### config.mk
export PLATFORM = ihp-sg13g2
export DESIGN_NAME = div_step_unit
export DESIGN_NICKNAME = d
export VERILOG_FILES = /design/src/rtl/div_step_unit.sv
export SDC_FILE = /design/constraint.sdc
export NUM_CORES = 1
export LEC_CHECK = 0
export ABC_CLOCK_PERIOD_IN_PS = 1900
export CAP_MARGIN = 5
export CORE_AREA = 24 24 87 90
export DETAILED_ROUTE_END_ITERATION = 10
export DIE_AREA = 0 0 111 114
export DONT_BUFFER_PORTS = 1
export GPL_TIMING_DRIVEN = 0
export PLACE_DENSITY = 0.53
export SETUP_SLACK_MARGIN = 0.05
export SLEW_MARGIN = 20
export SYNTH_ARGS = -nofsm -noshare
export SYNTH_HDL_FRONTEND = slang
export SYNTH_SLANG_ARGS = --single-unit
### constraint.sdc
create_clock -name clk -period 1.9 [get_ports clk]
set_input_delay 0.475 -clock clk [delete_from_list [all_inputs] [get_ports clk]]
set_output_delay 0.475 -clock clk [all_outputs]
set_load 0.05 [all_outputs]
### src/rtl/div_step_unit.sv
// Restoring-divider step slice: unsigned compare, subtract, select, and a
// loadable iteration counter whose terminal count is watched by the control FSM.
module div_step_unit #(
  parameter int WIDTH = 11,
  parameter int CNT_W = 4
) (
  input  logic             clk,
  input  logic             rst,
  input  logic [WIDTH-1:0] acc,
  input  logic [WIDTH-1:0] div,
  output logic             ge,
  output logic [WIDTH-1:0] diff,
  output logic [WIDTH-1:0] nxt_acc,
  output logic             q_bit,
  input  logic             cnt_up,
  input  logic             init_counter,
  input  logic [CNT_W-1:0] init_value,
  output logic [CNT_W-1:0] count,
  output logic             cout
);

  // Datapath is zero-latency; diff wraps when acc < div and is only consumed when ge=1.
  always_comb begin
    ge      = (acc >= div);
    diff    = acc - div;
    nxt_acc = ge ? diff : acc;
    q_bit   = ge;
  end

  // Priority: reset, then load, then increment, else hold.
  always_ff @(posedge clk) begin
    if (rst)               count <= '0;
    else if (init_counter) count <= init_value;
    else if (cnt_up)       count <= count + 1'b1;
  end

  assign cout = (count == {CNT_W{1'b1}});

endmodule

==> flow_metrics.tcl, run 1 <==
set metrics [dict create \
    cts.sinks 4 \
    violations "negative setup slack" \
    clk_path_buf_depth 2 \
    ys_seq_elements 4 \
    crit_type "input port to output pin" \
    h-tree-depth 1 \
    period_share_pct 123.4 \
    cts_root_buf "buf_2" \
    p_leak_uw 0.1345 \
    hold_path_startpoint "rst" \
    cp_num_buf_inv 0 \
    r2r-end "count[3]" \
    die_h_um 114 \
    cp.required_ps 1420 \
    drv_cap 0 \
    antenna_found_initial 0 \
    diodes 0 \
    via_count 801 \
    rsz0062_at_grt "true" \
    max_clock_freq_ghz 0.4265 \
    rows 16 \
    routed_via_density 5.486 \
    yosys_warnings 1 \
    grt_pass1_wl_um 5716 \
    gp_congestion 0.5553 \
    p_per_area_nw_per_um2 296.6 \
    cp_max_fo 3 \
    drc 0 \
    fin_skew_ps 1.627 \
    fin_util_pct 45.75 \
    r2r_slack_ps 930 \
    setup_viol 20 \
    critPathTopFamily "compound AO/OA/AOI/OAI gates" \
    slowest_stage "xnor2_1" \
    io_pins 59 \
    drv_fanout 0 \
    synth_ff_type "dfrbpq_1" \
    r2r_cells 5 \
    r2r-start "count[0]" \
    clkTransAtPathRegs_ps 30 \
    hpwlAfterDp_um 3515 \
    nWellTaps 0 \
    core_um2 3803 \
    mostFrequentLayoutCells "xnor2_1, nor2_1, buf_1" \
    synthCells 126 \
    yosysUniqueCellTypes 28 \
    dr.pass1.iters 4 \
    wl_per_cell_um 26.72 \
    start_kind "input port" \
    overflow 0 \
    crit_chain "nor2b_2, a21oi_2, o21ai_1, a21oi_1, o21ai_1, a21o_1, xnor2_1, mux2_2" \
    nNetsFinal 178 \
    drv_slew 0 \
    wirelength_um 3901 \
    hold_path_end "count[1]" \
    peakVddDrop_v 0.001568 \
    synthToLayoutAreaGrowth_pct 15.96 \
    reg_top3 "count: 4 flops" \
    endpoint_kind "output pin" \
    top_register "count" \
    die-area_um2 12650 \
    whs_path_depth 1 \
    layout_min_cycle_time_ps 2345 \
    timing.hold.ws_ps 394.3 \
    final_common_cell "xnor2_1" \
    crit_arrival_ps 1870 \
    grt_max_degree 9 \
    status "complete, but fails checks" \
    tightest_slew_ps 516.8 \
    clock_latency_ps 130 \
    hold_class "input port to register" \
    cp_slowest_stage_delay_ps 410 \
    drt_iter0_drc 24 \
    synth_area_um2 1501 \
    crit_top_cell "o21ai_1" \
    syn_avg_cell_area_um2 11.91 \
    relSlewSlack_pct 79.39 \
    largest_register_ff_count 4 \
    io_buffers 0 \
    grtUsageTotal_pct 4.182 \
    grt_pass1_vias 794 \
    fin_ws_ps -444.7 \
    cts_tree "built" \
    initial_utilization_pct 39.46 \
    ys_seq_area_share_pct 13.06 \
    drive_gt1_share_pct 19.18 \
    hold_viol 0 \
    postRouteAntennaNets 0 \
    chipWidth_um 111 \
    numCtsBuffers 3 \
]
==> routing by layer <==
metal / wire length [µm] / track usage (%) / share of wire, %
Metal2: 2175 / 10.53 / 56
Metal5: 0 / 0 / 0
Metal3: 1705 / 6.706 / 44
Metal4: 20 / 0 / 0.51
==> cells in the mapped netlist, types with 4 or more instances <==
master    count  area share, %
nor2_1       13            6.3
xnor2_1      15             15
nand2_1      11            5.3
inv_1         7            2.5
nand3_1       6            3.6
a21oi_1       9            5.4
o21ai_1       7            4.2
dfrbpq_1      4             13
mux2_1        8            9.7
nor2b_1       5            3.0
xor2_1        7            6.8
nand2b_1     10            6.0
nand3b_1      4            3.4
==> worst max path at each step <==
stage	cells after the start	from	endpoint	slack (ps)
final	8	acc[1]	nxt_acc[7]	-440
after CTS	8	acc[0]	nxt_acc[7]	-440
after floorplan	8	acc[1]	nxt_acc[7]	-400
after global routing	8	acc[0]	nxt_acc[7]	-570
after global placement	8	acc[0]	nxt_acc[7]	-590
after detailed placement	8	acc[0]	nxt_acc[7]	-600
==> metrics by stage <==
step | worst slack [ps] | cells | instance area [µm²] | power [µW] | TNS, ps
3_5_place_dp | -596.8 | 129 | 1560 | 447.8 | -5598
3_3_place_gp | -587.2 | 129 | 1560 | 445.9 | -5364
5_1_grt | -574.7 | 146 | 1740 | 544.4 | -6993
6_report | -444.7 | 146 | 1740 | 516.1 | -4862
4_1_cts | -435.8 | 140 | 1662 | 509.8 | -4568
2_1_floorplan | -404.1 | 129 | 1560 | 415.7 | -2782
==> power by group <==
| part | switching, µW | internal [µW] |
|---|---|---|
| clock | 19.3 | 30.7 |
| combinational | 232 | 101 |
| sequential | 13.1 | 120 |
==> cell type report <==
cell class	count	area (µm²)
sequential	4	196.0
buffer	1	23.59
multi-input combinational	113	1292
clock buffer	3	27.22
fill	251	2063
inverter	7	50.80
tie	4	29.03
timing repair buffer	14	121.6
==> timing repair <==
item,in CTS,in global routing
hold buffers,0,0
pin swaps,11,11
setup buffers,8,7
resized for setup,0,8
endpoints found under the setup margin,20,21
endpoints found under the hold margin,0,0
==> cell families (layout without fill, tap and decap cells) <==
family / count (synthesis) / count (layout) / share of synthesized area (%)
AOI/OAI and AO/OA: 23 / 23 / 15.84
xor gates and xnor gates: 22 / 22 / 21.28
buffers and inverters: 8 / 25 / 3.023
DFF: 4 / 4 / 13.06
muxes: 8 / 8 / 9.674
other: 1 / 4 / 0.4837
and+or+nand+nor: 60 / 60 / 36.64
(Power assumes the default switching activity.)
==> run 2: changes to the inputs <==
--- a/config.mk
+++ b/config.mk
@@ -6,7 +6,7 @@
 export NUM_CORES = 1
 export LEC_CHECK = 0
 export ABC_CLOCK_PERIOD_IN_PS = 1900
-export CAP_MARGIN = 5
+export CAP_MARGIN = 15
 export CORE_AREA = 24 24 87 90
 export DETAILED_ROUTE_END_ITERATION = 10
 export DIE_AREA = 0 0 111 114
@@ -14,6 +14,7 @@
 export GPL_TIMING_DRIVEN = 0
 export PLACE_DENSITY = 0.53
 export SETUP_SLACK_MARGIN = 0.05
+export SKIP_CTS_REPAIR_TIMING = 1
 export SLEW_MARGIN = 20
 export SYNTH_ARGS = -nofsm -noshare
 export SYNTH_HDL_FRONTEND = slang
==> constraint.sdc (replaced) <==
create_clock -name clk -period 1.9 [get_ports clk]
set_input_delay 0.38 -clock clk [delete_from_list [all_inputs] [get_ports clk]]
set_output_delay 0.38 -clock clk [all_outputs]
set_load 0.05 [all_outputs]
==> run 2 against run 1 <==
Compared with the run above:
- the flow still finishes with violations (negative setup slack)
- register-to-register slack worse by 20 ps
- critical path depth stayed put
- design area is 2.0% lower
- die area stayed put
- largest cell class unchanged
- first-iteration DRC count is 13% higher
- global-route usage hardly changed
==> flow_metrics.tcl, run 2 (synthesized netlist as in run 1, its figures left out) <==
set metrics [dict create \
    routed_via_density 5.854 \
    hold_viol 0 \
    hold_path_startpoint "rst" \
    final_cell_count_no_fill 144 \
    chipWidth_um 111 \
    gp_congestion 0.5513 \
    violations "negative setup slack" \
    cts_tree "built" \
    wirelength_um 3961 \
    crit_chain "nor2b_2, a21oi_2, o21ai_1, a21oi_1, o21ai_1, a21o_1, xnor2_1, mux2_2" \
    r2r_slack_ps 910 \
    io_pins 59 \
    fin_ws_ps -284.4 \
    whs_path_depth 1 \
    status "complete, but fails checks" \
    top_register "count" \
    tightest_slew_ps 518.3 \
    rsz0062_at_grt "true" \
    nNetsFinal 176 \
    io_buffers 0 \
    fin_tns_setup_ps -1932 \
    cts.sinks 4 \
    largest_register_ff_count 4 \
    period_share_pct 115.0 \
    hold_class "input port to register" \
    cts_root_buf "buf_2" \
    grtUsageTotal_pct 4.207 \
    nWellTaps 0 \
    drv_fanout 0 \
    crit_arrival_ps 1800 \
    die-area_um2 12650 \
    via_count 843 \
    r2r_cells 5 \
    peakVddDrop_v 0.001809 \
    cp.required_ps 1520 \
    drt_iter0_drc 27 \
    overflow 0 \
    synthToLayoutAreaGrowth_pct 13.66 \
    cp_max_fo 3 \
    cp_slowest_stage_delay_ps 410 \
    dp.cells 129 \
    layout_min_cycle_time_ps 2184 \
    drive_gt1_share_pct 16.67 \
    grt_pass1_wl_um 5760 \
    drc 0 \
    setup_viol 14 \
    numCtsBuffers 3 \
    die_h_um 114 \
    clock_latency_ps 130 \
    antenna_found_initial 0 \
    reg_top3 "count: 4 flops" \
    p_leak_uw 0.1341 \
    r2r-end "count[3]" \
    cp-startpoint "acc[1]" \
    max_clock_freq_ghz 0.4578 \
    postRouteAntennaNets 0 \
    p_per_area_nw_per_um2 299.9 \
    hold_path_end "count[2]" \
    slowest_stage "xnor2_1" \
    mostFrequentLayoutCells "xnor2_1, nor2_1, buf_1" \
    power.total_uw 511.5 \
    drv_slew 0 \
    drv_cap 0 \
    start_kind "input port" \
    grt_max_degree 9 \
    core_um2 3803 \
    crit_type "input port to output pin" \
    rows 16 \
    clk_path_buf_depth 2 \
    grt_pass1_vias 814 \
    fillers 269 \
    crit_top_cell "o21ai_1" \
    endpoint_kind "output pin" \
    r2r-start "count[0]" \
    diodes 0 \
    h-tree-depth 1 \
    clkTransAtPathRegs_ps 30 \
    fin_skew_ps 0.1865 \
    fin_util_pct 44.85 \
    relSlewSlack_pct 79.33 \
    final_common_cell "xnor2_1" \
    dr.pass1.iters 4 \
    hpwlAfterDp_um 3481 \
    wl_per_cell_um 27.51 \
    initial_utilization_pct 39.46 \
]
## run 2: power breakdown
part	switching, µW	total [µW]	internal (µW)
Combinational	230	327	97.5
Sequential	13.0	133	120
Clock	20.3	51.1	30.8
## run 2: metrics by stage
stage / area, µm² / worst slack (ps) / hold slack, ps
after CTS: 1584 / -429.1 / 298.6
after global routing: 1706 / -420.4 / 293.0
after floorplan: 1557 / -214.1 / 435.9
final: 1706 / -284.4 / 298.5
after global placement: 1557 / -398.9 / 437.5
after detailed placement: 1557 / -420.6 / 438.1
## run 2: area by class of cell
class	instances	area [µm²]	share of cell area, %
Timing Repair Buffer	12	103.4	6.064
Sequential cell	4	196.0	11.49
Tie cell	4	29.03	1.702
Inverter	7	43.55	2.553
Buffer	1	23.59	1.383
Clock buffer	3	27.22	1.596
Multi-Input combinational cell	113	1283	75.21
## run 2: worst max-delay path, delay by kind of cell
family,cells,cell delay [ps]
AO/OA/AOI/OAI,5,590
XOR/XNOR,1,410
multiplexers,1,330
AND/OR/NAND/NOR,1,100
## run 2: worst max path at each step
stage / end / slack [ps]
detailed placement: nxt_acc[7] / -420
global route: nxt_acc[7] / -420
global placement: nxt_acc[7] / -400
CTS: nxt_acc[7] / -430
floorplan: nxt_acc[7] / -210
finish: nxt_acc[7] / -280
## run 2: metal layers
layer	up-vias	wire length [µm]	GRT usage [%]	part of all wire, %
Metal5	-	0	0	0
Metal2	375	2142	10.34	54
Metal1	459	-	-	-
Metal3	9	1774	6.934	45
Metal4	0	44	0	1.1
==> run 3: changes to the inputs <==
--- a/config.mk
+++ b/config.mk
@@ -13,7 +13,7 @@
 export DONT_BUFFER_PORTS = 1
 export GPL_TIMING_DRIVEN = 0
 export PLACE_DENSITY = 0.53
-export SETUP_SLACK_MARGIN = 0.05
+export SETUP_SLACK_MARGIN = 0.5
 export SKIP_CTS_REPAIR_TIMING = 1
 export SLEW_MARGIN = 20
 export SYNTH_ARGS = -nofsm -noshare
==> run 3 against run 2 <==
Compared with the run above:
- the flow still finishes with violations (negative setup slack)
- utilization shrank 0.95 points
- via count fell by 3.2%
- largest power group unchanged
- first-iteration DRC count increased by 56%
- sequential share of layout area is 0.25 points higher
- clock skew increased by 1.9 ps
- critical path depth stayed put
==> flow_metrics.tcl, run 3 (synthesized netlist as in run 1, its figures left out) <==
set metrics [dict create \
    status "complete, but fails checks" \
    violations "negative setup slack" \
    p_sw_uw 259.3 \
    via_count 816 \
    rsz0062_at_grt "true" \
    gp_congestion 0.5570 \
    diodes 0 \
    top_register "count" \
    initial_utilization_pct 39.46 \
    io_buffers 0 \
    p_leak_uw 0.1362 \
    mostFrequentLayoutCells "xnor2_1, nor2_1, nand2_1" \
    p_per_area_nw_per_um2 302.9 \
    wirelength_um 3873 \
    drv_slew 0 \
    peakVddDrop_v 0.002720 \
    layout_min_cycle_time_ps 2191 \
    die_h_um 114 \
    fin_ws_ps -291.4 \
    io_pins 59 \
    clock_latency_ps 130 \
    p_seq_share_pct 26.3 \
    largest_register_ff_count 4 \
    grt_max_degree 9 \
    swShare_pct 51.28 \
    crit_top_cell "o21ai_1" \
    tightest_slew_ps 530.7 \
    wl_per_cell_um 27.47 \
    start_kind "input port" \
    grt_pass1_wl_um 5587 \
    cts_root_buf "buf_2" \
    crit_type "input port to output pin" \
    setup_viol 14 \
    drv_cap 0 \
    cts_tree "built" \
    timing.hold.ws_ps 299.0 \
    chipWidth_um 111 \
    cts.sinks 4 \
    core_um2 3803 \
    max_clock_freq_ghz 0.4563 \
    crit_chain "nand2b_2, a21oi_2, o21ai_1, a21oi_1, o21ai_1, a21o_1, xnor2_1, mux2_2" \
    h-tree-depth 1 \
    overflow 0 \
    clkTransAtPathRegs_ps 30 \
    rows 16 \
    antenna_found_initial 0 \
    nWellTaps 0 \
    pwr-share-clk_pct 9.9 \
    slowest_stage "xnor2_1" \
    fin_util_pct 43.89 \
    drv_fanout 0 \
    drive_gt1_share_pct 14.89 \
    cp_max_fo 3 \
    crit_arrival_ps 1810 \
    cp.required_ps 1520 \
    hold_viol 0 \
    die-area_um2 12650 \
    clk_path_buf_depth 2 \
    fin_skew_ps 2.044 \
    endpoint_kind "output pin" \
    routed_via_density 5.787 \
    drc 0 \
    postRouteAntennaNets 0 \
    dr.pass1.iters 4 \
    nNetsFinal 173 \
    grt_pass1_vias 791 \
    pwr-share-comb_pct 63.8 \
    synthToLayoutAreaGrowth_pct 11.25 \
    reg_top3 "count: 4 flops" \
    relSlewSlack_pct 78.83 \
    period_share_pct 115.3 \
    final_common_cell "xnor2_1" \
    cp_slowest_stage_delay_ps 420 \
    grtUsageTotal_pct 4.100 \
    p_int_uw 246.2 \
    hold_class "input port to register" \
    hpwlAfterDp_um 3490 \
    numCtsBuffers 3 \
    drt_iter0_drc 42 \
]
run 3: cell types whose count changed in the layout (fill, tap and decap cells not counted):
cell	previous run	this run
a21oi_1	8	9
buf_1	11	8
nand2_1	10	11
nand2b_1	9	10
nand2b_2	2	1
a21oi_2	3	2
nand2_2	2	1
run 3: worst max-delay path: cells and delay by family:
kind            cells  cell delay, ps
compound gates      5             610
xor+xnor            1             420
mux                 1             330
simple gates        1              80
run 3: layer usage:
| metal | global-route usage (%) | up-vias | routed length [µm] |
|---|---|---|---|
| Metal3 | 6.678 | 7 | 1740 |
| Metal5 | 0 | - | 0 |
| Metal1 | - | 452 | - |
| Metal4 | 0 | 0 | 27 |
| Metal2 | 10.18 | 357 | 2105 |
run 3: power groups by stage:
stage | Clock [µW] | Sequential, µW | Combinational, µW
floorplan | 0 | 133 | 283
global placement | 0 | 134 | 311
detailed placement | 0 | 134 | 313
CTS | 50.5 | 133 | 314
global route | 54.9 | 134 | 344
finish | 49.9 | 133 | 323
run 3: through the flow:
step | cell area, µm² | std cells | setup slack, ps | setup TNS (ps) | power (µW)
after floorplan | 1560 | 129 | -214.1 | -415.2 | 415.6
after global placement | 1560 | 129 | -396.0 | -2165 | 445.8
after detailed placement | 1560 | 129 | -430.0 | -2594 | 447.3
after CTS | 1588 | 132 | -435.0 | -2586 | 497.7
after global routing | 1669 | 141 | -412.6 | -3527 | 532.4
final | 1669 | 141 | -291.4 | -1840 | 505.6
run 3: area by class of cell:
type | instances | area (µm²)
multi-input combinational | 113 | 1268
fill | 265 | 2134
timing repair buffer | 9 | 81.65
tie | 4 | 29.03
buffer | 1 | 23.59
inverter | 7 | 43.55
sequential | 4 | 196.0
clock buffer | 3 | 27.22
run 3: final timing paths:
kind / start / endpoint / slack (ps) / cells after the start
worst max register to register: count[0] / count[3] / 920 / 5
worst min-delay path: rst / count[0] / 300 / 1
worst max-delay path: acc[0] / nxt_acc[7] / -290 / 8
worst min register to register: count[3] / count[3] / 580 / 4
